File: src/rtl/spi_pkg.sv
// Shared types and constants for the SPI mode-0 controller.
package spi_pkg;

  localparam int SPI_MODE = 0;
  localparam logic CPOL = 1'((SPI_MODE >> 1) & 1);
  localparam int DEFAULT_DATA_W = 8;

  typedef enum logic [2:0] {
    IDLE,
    SETUP,
    SHIFT,
    HOLD,
    BURST_WAIT,
    GAP
  } state_t;

endpackage

File: src/rtl/spi_clk_gen.sv
// Half-period timer for the SPI controller: ticks every clk_div+1 cycles while
// enabled and owns the SCLK flop so it can be cleared asynchronously by reset.
module spi_clk_gen #(
  parameter int DIV_W = 8
) (
  input  logic             clock,
  input  logic             reset_n,
  input  logic             load,
  input  logic             restart,
  input  logic             enable,
  input  logic             toggle_en,
  input  logic [DIV_W-1:0] div,
  output logic             tick,
  output logic             rise,
  output logic             fall,
  output logic             sclk
);

  logic [DIV_W-1:0] div_q;
  logic [DIV_W-1:0] cnt;

  assign tick = enable && (cnt == '0);
  assign rise = tick && toggle_en && !sclk;
  assign fall = tick && toggle_en && sclk;

  // The divider is captured only on an IDLE accept so a burst keeps one rate.
  always_ff @(posedge clock or negedge reset_n) begin
    if (!reset_n) begin
      div_q <= '0;
      cnt   <= '0;
      sclk  <= 1'b0;
    end else begin
      if (load) begin
        div_q <= div;
        cnt   <= div;
      end else if (restart) begin
        cnt <= div_q;
      end else if (enable) begin
        cnt <= (cnt == '0) ? div_q : cnt - 1'b1;
      end
      if (rise) begin
        sclk <= 1'b1;
      end else if (fall) begin
        sclk <= 1'b0;
      end
    end
  end

endmodule

File: src/rtl/spi_controller.sv
// SPI mode-0 initiator: turns a command stream into CS/SCLK/PICO frames and
// returns the POCI bits sampled during each frame, with optional CS-low bursts.
module spi_controller
  import spi_pkg::*;
#(
  parameter int DATA_W = DEFAULT_DATA_W,
  parameter int DIV_W  = 8
) (
  input  logic              sys_clock_i,
  input  logic              sys_reset_ni,
  input  logic [DIV_W-1:0]  clk_div_i,
  input  logic              cmd_valid_i,
  output logic              cmd_ready_o,
  input  logic [DATA_W-1:0] cmd_data_i,
  input  logic              cmd_last_i,
  output logic              rsp_valid_o,
  output logic [DATA_W-1:0] rsp_data_o,
  output logic              busy_o,
  output logic              spi_clock_o,
  output logic              spi_cs_o,
  output logic              spi_pico_o,
  input  logic              spi_poci_i
);

  localparam int CNT_W = $clog2(DATA_W + 1);

  state_t            state;
  logic [DATA_W-1:0] tx;
  logic [DATA_W-1:0] rx;
  logic              last;
  logic [CNT_W-1:0]  bit_cnt;
  logic              poci_s1, poci_s2;
  logic              rise_d1, rise_d2;
  logic              tick, rise, fall, sclk;
  logic              accept, load, restart, clk_en, shift_en;

  assign accept   = cmd_valid_i && cmd_ready_o;
  assign load     = accept && (state == IDLE);
  assign restart  = accept && (state == BURST_WAIT);
  assign clk_en   = state inside {SETUP, SHIFT, HOLD, GAP};
  assign shift_en = (state == SHIFT);

  assign spi_clock_o = sclk ^ CPOL;
  assign spi_pico_o  = tx[DATA_W-1];

  spi_clk_gen #(
    .DIV_W(DIV_W)
  ) u_clk_gen (
    .clock    (sys_clock_i),
    .reset_n  (sys_reset_ni),
    .load     (load),
    .restart  (restart),
    .enable   (clk_en),
    .toggle_en(shift_en),
    .div      (clk_div_i),
    .tick     (tick),
    .rise     (rise),
    .fall     (fall),
    .sclk     (sclk)
  );

  // POCI is sampled two cycles after each rising edge, once it has crossed the synchroniser.
  always_ff @(posedge sys_clock_i or negedge sys_reset_ni) begin
    if (!sys_reset_ni) begin
      poci_s1 <= 1'b0;
      poci_s2 <= 1'b0;
      rise_d1 <= 1'b0;
      rise_d2 <= 1'b0;
    end else begin
      poci_s1 <= spi_poci_i;
      poci_s2 <= poci_s1;
      rise_d1 <= rise;
      rise_d2 <= rise_d1;
    end
  end

  always_ff @(posedge sys_clock_i or negedge sys_reset_ni) begin
    if (!sys_reset_ni) begin
      state       <= IDLE;
      tx          <= '0;
      rx          <= '0;
      last        <= 1'b0;
      bit_cnt     <= '0;
      spi_cs_o    <= 1'b1;
      cmd_ready_o <= 1'b0;
      busy_o      <= 1'b0;
      rsp_valid_o <= 1'b0;
      rsp_data_o  <= '0;
    end else begin
      rsp_valid_o <= 1'b0;
      if (rise_d2) begin
        rx <= {rx[DATA_W-2:0], poci_s2};
      end
      case (state)
        IDLE: begin
          cmd_ready_o <= 1'b1;
          if (accept) begin
            tx          <= cmd_data_i;
            last        <= cmd_last_i;
            bit_cnt     <= '0;
            spi_cs_o    <= 1'b0;
            cmd_ready_o <= 1'b0;
            busy_o      <= 1'b1;
            state       <= SETUP;
          end
        end
        SETUP: begin
          if (tick) begin
            state <= SHIFT;
          end
        end
        SHIFT: begin
          if (fall) begin
            if (bit_cnt == CNT_W'(DATA_W - 1)) begin
              state <= HOLD;
            end else begin
              tx      <= {tx[DATA_W-2:0], 1'b0};
              bit_cnt <= bit_cnt + 1'b1;
            end
          end
        end
        HOLD: begin
          if (tick) begin
            rsp_valid_o <= 1'b1;
            rsp_data_o  <= rx;
            if (last) begin
              spi_cs_o <= 1'b1;
              state    <= GAP;
            end else begin
              cmd_ready_o <= 1'b1;
              state       <= BURST_WAIT;
            end
          end
        end
        BURST_WAIT: begin
          if (accept) begin
            tx          <= cmd_data_i;
            last        <= cmd_last_i;
            bit_cnt     <= '0;
            cmd_ready_o <= 1'b0;
            state       <= SETUP;
          end
        end
        GAP: begin
          if (tick) begin
            busy_o      <= 1'b0;
            cmd_ready_o <= 1'b1;
            state       <= IDLE;
          end
        end
        default: begin
          spi_cs_o    <= 1'b1;
          cmd_ready_o <= 1'b0;
          busy_o      <= 1'b0;
          state       <= IDLE;
        end
      endcase
    end
  end

endmodule

File: config.mk
export PLATFORM = asap7
export DESIGN_NAME = spi_controller
export DESIGN_NICKNAME = d
export VERILOG_FILES = /design/src/rtl/spi_pkg.sv /design/src/rtl/spi_clk_gen.sv /design/src/rtl/spi_controller.sv
export SDC_FILE = /design/constraint.sdc
export NUM_CORES = 1
export LEC_CHECK = 0
export ABC_AREA = 1
export BUFFER_PORTS_ARGS = -buffer_cell BUFx2_ASAP7_75t_R
export CORE_MARGIN = 0.5
export CORE_UTILIZATION = 60
export CORNER = TC
export CTS_CLUSTER_SIZE = 40
export DETAILED_ROUTE_END_ITERATION = 16
export PLACE_DENSITY = 0.82
export SKIP_LAST_GASP = 1
export SYNTH_ARGS = -nofsm -noshare
export SYNTH_HDL_FRONTEND = slang
export SYNTH_SLANG_ARGS = --single-unit
File: constraint.sdc
# times in ps, capacitances in fF
create_clock -name sys_clock_i -period 365 [get_ports sys_clock_i]
set_input_delay 18.25 -clock sys_clock_i [delete_from_list [all_inputs] [get_ports sys_clock_i]]
set_output_delay 18.25 -clock sys_clock_i [all_outputs]
set_load 0.5 [all_outputs]
==> results of run 1 <==
[state kept, by name (all words and copies together) (netlist names), 3 cells and up]
| register | count |
|---|---|
| u_clk_gen.div_q | 8 |
| rx | 8 |
| bit_cnt | 4 |
| u_clk_gen.cnt | 8 |
| tx | 8 |
| rsp_data_o | 8 |
| state | 3 |
[critical path, stage by stage, from the launching register on]
cell and delay, ps:
DFFASRHQNx1 97, INVx2 37, AND3x1 59, INVx2 18, NOR2x2 32, INVx2 30, NOR2x1 15, AO21x1 17
[synth_stat cells, types with 4 or more instances]
| library cell | number |
|---|---|
| OAI21x1 | 39 |
| NOR2x1 | 41 |
| NOR2x2 | 4 |
| INVx2 | 10 |
| NAND2x2 | 12 |
| BUFx6f | 6 |
| XOR2x2 | 5 |
| AO21x1 | 29 |
| INVx1 | 38 |
| NAND3x1 | 14 |
| AND3x1 | 6 |
| DFFASRHQNx1 | 57 |
| AND2x2 | 7 |
| AOI21x1 | 10 |
| OA21x2 | 8 |
| NAND2x1 | 29 |
[cells by family (layout without fill, tap and decap cells)]
| kind of cell | Yosys count | in the layout | synth area share |
|---|---|---|---|
| other | 1 | 57 | 0.000893 |
| buffers and inverters | 62 | 133 | 0.0786 |
| AOI/OAI and AO/OA | 89 | 89 | 0.195 |
| xor gates and xnor gates | 5 | 5 | 0.0164 |
| and+or+nand+nor | 122 | 122 | 0.268 |
| DFF | 57 | 57 | 0.441 |
[layout make-up]
cell class,count,area share
Clock buffer,13,0.0224
Tie cell,57,0.0426
Inverter,49,0.0399
Multi-Input combinational cell,216,0.401
Clock inverter,3,0.00424
Tap cell,66,0.0329
Sequential cell,57,0.370
Timing Repair Buffer,68,0.0868
[layer usage]
layer,global-route usage,share of wire
M4,0.0221,0.085
M3,0.206,0.52
M2,0.242,0.37
M5,0.0327,0.029
M7,0,0
M6,0,0
[through the flow]
step	power, W	area (µm²)
floorplan	0.000136	51.4
global placement	0.000144	54.7
detailed placement	0.000144	54.7
CTS	0.000279	58.4
global route	0.000286	58.5
finish	0.000278	58.5
[power groups by stage]
stage                     sequential, W  clock [W]  combinational, W
after floorplan                0.000130          0        0.00000610
after global placement         0.000130          0         0.0000139
after detailed placement       0.000130          0         0.0000139
after CTS                      0.000126   0.000134         0.0000191
after global routing           0.000126   0.000140         0.0000208
final                          0.000126   0.000132         0.0000195
[worst max path at each step]
stage / slack [ps] / endpoint / from
finish: 38 / rsp_data_o[4] / state[1]
global route: 26 / rsp_data_o[4] / state[1]
CTS: 38 / rsp_data_o[4] / state[1]
detailed placement: 47 / rsp_data_o[4] / state[1]
global placement: 51 / state[2] / state[1]
floorplan: 73 / bit_cnt[1] / state[0]
[timing repair]
item                       CTS  global route
setup endpoints to repair    0             0
hold buffers                29             1
hold endpoints to repair    44             1
==> results.toml, run 1 <==
[worst_setup_path]
r2r_end = "rsp_data_o[4]"
r2r_start = "state[1]"
reg2reg_slack_ps = 38
crit_fanout = 12
start_kind = "flip-flop"
crit_type = "flip-flop to flip-flop"
crit_required_ps = 408
worst_ep_arrival_time_ps = 370
cp-end-kind = "flip-flop"
r2r_cells = 7

[pwr]
leakagePower_nw = 48.0
power_frac_comb = 0.070
p_int_w = 0.000196
pwr-share-clk = 0.477
cellPowerDensity_nw_per_um2 = 4750
power_switching_share = 0.292
ir_worst_vdd_mv = 1.48
pwr-share-seq = 0.453
switching_power_w = 0.0000812

[run]
cap_violations = 0

[layout]
synthToLayoutAreaGrowth_pct = 19.4
seqCellArea_um2 = 21.6
diodes = 0
final_cell_mix = "74 x BUFx2, 57 x DFFASRHQNx1, 57 x TIEHIx1, 41 x NOR2x1, 39 x OAI21x1"
layout_commonest_cell = "BUFx2"
layout.nets = 479
drive_above_1_share = 0.292
postLayoutCoreUtil = 0.732
final_cell_count_no_fill = 529
multi_input_area_um2 = 23.5
fillers = 420

[clock_tree]
post-cts-setup-buffers = 0
cts_buffer_depth = 2
ctsHtreeMaxLevel = 3
cts_num_sinks = 57
numCtsBuffers = 9
ctsResizeCount = 0
clk_pin_slew_ps = 31
clock-root-buffer = "BUFx2"
cts_tree = "done"
clk_latency_ps = 61

[die]
die_y_um = 10.0
num_rows = 33
ios = 35
initial_utilization = 0.613
dieWidth_um = 10.0
core_area_um2 = 79.9
die_area_um2 = 101

[placed_design]
dp_cells = 483
io_buffers = 34
dp_hpwl_um = 562
pre_cts_ws_ps = 47.1
place_congestion = 0.552

[grt]
grt_overflow_total = 0
grt_use_total = 0.102
grt_pass1_vias = 3024
grt_max_degree = 39
grt_pass1_wl_um = 1310

[worst_hold_path]
hp-class = "input pin to flip-flop"
hold_path_end = "last"
holdPathStages = 4
hp-start = "cmd_last_i"

[routing]
drtPass1Iterations = 4
vias = 3180
routed_wl_um = 755
via_per_inst = 6.01
ant_nets = 0
m4_length_um = 64
wl_m2_um = 278
post-route-drc-count = 0
wl_m3_um = 389
drtIter0Drc = 72
detail_route.wl_per_cell_um = 1.43

[sta]
rsz0062_at_grt = "false"
setup_viol = 0
maxSlewHeadroom = 0.572
finClkSkew_ps = 5.67
worst_slew_pin_slew_ps = 137
period_share = 0.897
drv_slew = 0
hold_violations = 0
finalCriticalPeriod_ps = 327
tns_ps = 0
whs_ps = 6.22
fmax_mhz = 3050
fin_ws_ps = 37.5

[synth]
ys_ff_latch = 57
synth_top_area_frac = 0.441
synth_top_flop_cell = "DFFASRHQNx1"
ys_warn_count = 1
avgSynthCellArea_um2 = 0.146
synth_cells = 336
async_flop_share = 1.00
synthTopCellsByArea = "DFFASRHQNx1 44%, OAI21x1 9.3%, NOR2x1 7.3%, AO21x1 5.2%, NAND2x1 5.2%"
synth-seq-area-share = 0.441
syn-cell-area_um2 = 49.0
synth.distinct_cells = 29
synth_area_leader_cell = "DFFASRHQNx1"

[status]
status = "finished clean"
No activity file was read; power rests on OpenSTA's default activity.
==> run 2, diff against run 1 <==
--- a/config.mk
+++ b/config.mk
@@ -10,6 +10,7 @@
 export CORE_MARGIN = 0.5
 export CORE_UTILIZATION = 60
 export CORNER = TC
+export CTS_BUF_LIST = BUFx16f_ASAP7_75t_R
 export CTS_CLUSTER_SIZE = 40
 export DETAILED_ROUTE_END_ITERATION = 16
 export PLACE_DENSITY = 0.82
==> results.toml, run 2 (same netlist as run 1, synthesis figures left out) <==
[status]
status = "finished clean"

[clock_tree]
clk_latency_ps = 48
cts_hold_buf = 6
ctsResizeCount = 0
clock-root-buffer = "BUFx16f"
clk_pin_slew_ps = 10
cts_num_sinks = 57
ctsHtreeMaxLevel = 3
post-cts-setup-buffers = 0
cts_buffer_depth = 2
numCtsBuffers = 9
cts_tree = "done"

[routing]
vias = 3068
ant_nets = 0
routed_wl_um = 761
drtPass1Iterations = 4
post-route-drc-count = 0
via_per_inst = 6.08
detail_route.wl_per_cell_um = 1.51
drtIter0Drc = 69

[layout]
multi_input_area_um2 = 23.5
synthToLayoutAreaGrowth_pct = 19.5
layout.nets = 455
fillers = 401
drive_above_1_share = 0.251
seqCellArea_um2 = 21.6
final_cell_mix = "57 x DFFASRHQNx1, 57 x TIEHIx1, 41 x NOR2x1, 40 x BUFx2"
diodes = 0

[worst_setup_path]
slowest_delay_ps = 91
path_cells = "INVx2 > AND3x1 > INVx2 > NOR2x2 > INVx2 > NOR2x1 > AO21x1"
crit_required_ps = 391
cp_slowest_cell = "DFFASRHQNx1"
crit_type = "flip-flop to flip-flop"
crit_buf_inv = 3
crit_top_cell = "INVx2"
cp_top_family = "simple AND/OR/NAND/NOR gates"
crit_fanout = 12
cp-end-kind = "flip-flop"
start_kind = "flip-flop"
worst_ep_arrival_time_ps = 350

[run]
cap_violations = 0

[placed_design]
pre_cts_ws_ps = 47.1
io_buffers = 34
place_congestion = 0.552
dp_hpwl_um = 562

[sta]
period_share = 0.888
tns_ps = 0
rsz0062_at_grt = "false"
finalCriticalPeriod_ps = 324
worst_slew_pin_slew_ps = 138
maxSlewHeadroom = 0.568
drv_slew = 0
hold_violations = 0
setup_viol = 0
fmax_mhz = 3090
finClkSkew_ps = 5.48
fin_ws_ps = 41.0

[grt]
grt_max_degree = 39
grt_pass1_wl_um = 1300
grt_pass1_vias = 2929
grt_use_total = 0.102
grt_overflow_total = 0

[worst_hold_path]
hp-class = "input pin to async pin"

[pwr]
cellPowerDensity_nw_per_um2 = 6990
leakagePower_nw = 49.6
ir_worst_vdd_mv = 4.10

[die]
die_y_um = 10.0
initial_utilization = 0.613
dieWidth_um = 10.0
num_rows = 33
core_area_um2 = 79.9
die_area_um2 = 101
ios = 35
[run 2: changes by cell type in the layout (fill, tap and decap cells not counted), sizes merged]
cell  change
BUF      -28
INV       +4
[run 2: metrics by stage]
stage | total power (W) | hold WS, ps | util | cell area, µm² | std cells
finish | 0.000409 | 0.178 | 0.733 | 58.5 | 505
global route | 0.000418 | 0.577 | 0.733 | 58.5 | 505
CTS | 0.000409 | 0.578 | 0.733 | 58.5 | 505
detailed placement | 0.000144 | 24.6 | 0.685 | 54.7 | 483
global placement | 0.000144 | 23.7 | 0.685 | 54.7 | 483
floorplan | 0.000136 | -8.42 | - | 51.4 | 392
[run 2: path summary, 6_finish.rpt]
check / start / endpoint / slack, ps / cells after the start
min reg2reg: poci_s1 / poci_s2 / 47 / 1
max reg2reg: state[1] / rsp_data_o[4] / 41 / 7
min: sys_reset_ni / u_clk_gen.cnt[1] / 0.2 / 2
min in group sys_clock_i: clk_div_i[1] / u_clk_gen.div_q[1] / 0.4 / 3
max: state[1] / rsp_data_o[4] / 41 / 7
max in group asynchronous: sys_reset_ni / state[2] / 261 / 3
[run 2: routing by layer]
layer | up-vias | global-route usage | wire length (µm)
M1 | 1206 | - | -
M6 | 0 | 0 | 0
M4 | 30 | 0.0299 | 67
M2 | 1675 | 0.237 | 277
M5 | 0 | 0.0263 | 15
M3 | 157 | 0.209 | 401
M7 | - | 0 | 0
[run 2: power breakdown]
group | switching, W | internal [W]
clock network | 0.0000911 | 0.000174
registers | 0.000000138 | 0.000128
logic | 0.0000103 | 0.00000482
[run 2: final cells by class]
type,instances,share of cell area
Multi-Input combinational cell,216,0.401
Sequential cell,57,0.369
Timing Repair Buffer,44,0.0568
Clock buffer,9,0.0493
Tie cell,57,0.0426
Inverter,49,0.0399
Tap cell,66,0.0329
Clock inverter,7,0.00797
==> run 3, diff against run 2 <==
--- a/config.mk
+++ b/config.mk
@@ -7,7 +7,6 @@
 export LEC_CHECK = 0
 export ABC_AREA = 1
 export BUFFER_PORTS_ARGS = -buffer_cell BUFx2_ASAP7_75t_R
-export CORE_MARGIN = 0.5
 export CORE_UTILIZATION = 60
 export CORNER = TC
 export CTS_BUF_LIST = BUFx16f_ASAP7_75t_R
@@ -17,4 +16,6 @@
 export SKIP_LAST_GASP = 1
 export SYNTH_ARGS = -nofsm -noshare
 export SYNTH_HDL_FRONTEND = slang
+export SYNTH_HIERARCHICAL = 1
+export SYNTH_MINIMUM_KEEP_SIZE = 0
 export SYNTH_SLANG_ARGS = --single-unit
==> results.toml, run 3 <==
[clock_tree]
ctsResizeCount = 0
cts_num_sinks = 57
clk_pin_slew_ps = 10
cts_buffer_depth = 2
numCtsBuffers = 9
clock-root-buffer = "BUFx16f"
clk_latency_ps = 46
ctsHtreeMaxLevel = 3
cts_tree = "done"

[pwr]
ir_worst_vdd_mv = 3.17
finalPower_w = 0.000395
leakagePower_nw = 49.3
cellPowerDensity_nw_per_um2 = 6670

[synth]
synthTopCellsByCount = "57 x DFFASRHQNx1, 55 x INVx1, 47 x NOR2x1, 42 x OAI21x1, 40 x AO21x1"
synth.most_common_cell = "DFFASRHQNx1"
synth_cells = 350
avgSynthCellArea_um2 = 0.141
synth_top_flop_cell = "DFFASRHQNx1"
synth-seq-area-share = 0.439
ys_ff_latch = 57
async_flop_share = 1.00
synth_top_area_frac = 0.439
ys_warn_count = 33
synthTopCellsByArea = "DFFASRHQNx1 44%, OAI21x1 9.9%, NOR2x1 8.4%, AO21x1 7.1%, INVx1 4.9%"
synth_area_leader_cell = "DFFASRHQNx1"
syn-cell-area_um2 = 49.2
synth.distinct_cells = 34

[routing]
routed_wl_um = 794
ant_nets = 0
drtPass1Iterations = 4
via_per_inst = 6.14
detail_route.wl_per_cell_um = 1.52
drtIter0Drc = 62
vias = 3219
post-route-drc-count = 0

[grt]
grt_pass1_vias = 3024
grt_use_total = 0.0828
grt_max_degree = 35
grt_overflow_total = 0
grt_pass1_wl_um = 1320

[sta]
rsz0062_at_grt = "false"
finClkSkew_ps = 4.05
setup_viol = 0
period_share = 0.954
drv_slew = 0
finalCriticalPeriod_ps = 348
worst_slew_pin_slew_ps = 154
maxSlewHeadroom = 0.518
whs_ps = 0.0178
fmax_mhz = 2870
hold_violations = 0
tns_ps = 0

[status]
status = "finished clean"

[layout]
final_cell_count_no_fill = 524
final_area_um2 = 59.2
drive_above_1_share = 0.223
synthToLayoutAreaGrowth_pct = 20.2
diodes = 0
fillers = 419
final_cell_mix = "57 x DFFASRHQNx1, 57 x TIEHIx1, 54 x INVx1, 47 x NOR2x1, 43 x BUFx2"
layout.nets = 476
seqCellArea_um2 = 21.6
multi_input_area_um2 = 23.0

[worst_setup_path]
slowest_delay_ps = 63
crit_buf_inv = 2
crit_type = "flip-flop to flip-flop"
worst_ep_arrival_time_ps = 373
cp_top_family = "simple AND/OR/NAND/NOR gates"
cp_num_cells = 10
cp_slowest_cell = "DFFASRHQNx1"
crit_fanout = 7
r2r_cells = 10
start_kind = "flip-flop"
crit_top_cell = "OAI21x1"
crit_required_ps = 389
path_cells = "INVx2 > NOR2x1 > AO21x1 > AND3x4 > NAND2x2 > NOR2x1 > OAI21x1 > BUFx3 > OAI21x1 > OAI21x1"
cp-end-kind = "flip-flop"

[die]
ios = 35
die_y_um = 11.1
initial_utilization = 0.613
dieWidth_um = 11.1
core_area_um2 = 80.4
die_area_um2 = 122
num_rows = 33

[placed_design]
placed_area_um2 = 55.2
place_congestion = 0.590
dp_cells = 499
io_buffers = 34
dp_hpwl_um = 565

[worst_hold_path]
hp-class = "input pin to async pin"

[run]
cap_violations = 0
[run 3: cell types whose count changed in the layout (fill, tap and decap cells not counted), sizes merged, moves of 2 or more]
cell   change
AND3       -2
AO21      +11
AOI21      +7
BUF        +9
INV        +9
NAND2     -15
NAND3      -6
NOR2       +6
OAI21      +3
[run 3: layout make-up]
type / count / share of cell area
clock buffers: 9 / 0.0488
clock inverters: 5 / 0.00517
inverters: 60 / 0.0485
multi-input cells: 217 / 0.389
flip-flops and latches: 57 / 0.365
well taps: 66 / 0.0325
tie cells: 57 / 0.0421
repair buffers: 53 / 0.0687
[run 3: logic make-up (layout without fill, tap and decap cells)]
logic type             count (synthesis)  in the layout  share of synthesized area
other                                  2             57                    0.00178
flip-flops                            57             57                      0.439
buffers and inverters                 74            127                     0.0918
XOR/XNOR                               4              4                     0.0133
AND/OR/NAND/NOR                      103            103                      0.216
AO/OA/AOI/OAI                        110            110                      0.239
[run 3: through the flow]
| stage | worst slack (ps) | util |
|---|---|---|
| after floorplan | 13.5 | - |
| after global placement | 20.2 | 0.686 |
| after detailed placement | 11.8 | 0.686 |
| after CTS | 12.3 | 0.734 |
| after global routing | 4.59 | 0.737 |
| final | 16.9 | 0.737 |
[run 3: worst paths after layout]
kind                         startpoint                  to  slack, ps
max reg2reg                    state[2]               tx[5]         17
max                            state[2]               tx[5]         17
max in group asynchronous  sys_reset_ni               rx[2]        258
min reg2reg                     rise_d1             rise_d2         47
min                        sys_reset_ni  u_clk_gen/div_q[2]       0.02
min in group sys_clock_i   clk_div_i[7]  u_clk_gen/div_q[7]          1
[run 3: worst register-to-register path: stages (launching register included)]
cell and delay [ps]:
DFFASRHQNx1 63, INVx2 28, NOR2x1 23, AO21x1 40, AND3x4 43, NAND2x2 19, NOR2x1 19, OAI21x1 29
BUFx3 37, OAI21x1 15, OAI21x1 9
[run 3: report_power, final]
group | switching (W) | internal, W | leakage, nW | total (W)
clock network | 0.0000861 | 0.000172 | 4.89 | 0.000258
logic | 0.0000110 | 0.00000582 | 35.2 | 0.0000169
registers | 0.000000124 | 0.000120 | 9.21 | 0.000120
total | 0.0000973 | 0.000297 | 49.3 | 0.000395
[run 3: repair_timing]
action / CTS / global route
endpoints found under the setup margin: 0 / 5
hold buffers: 9 / 0
setup buffers: 0 / 2
hold endpoints to repair: 8 / 0
[run 3: routing by layer]
metal / routed length [µm] / GRT usage
M4: 60 / 0.0187
M3: 413 / 0.171
M6: 0 / 0
M7: 0 / 0
M5: 26 / 0.0314
M2: 293 / 0.185
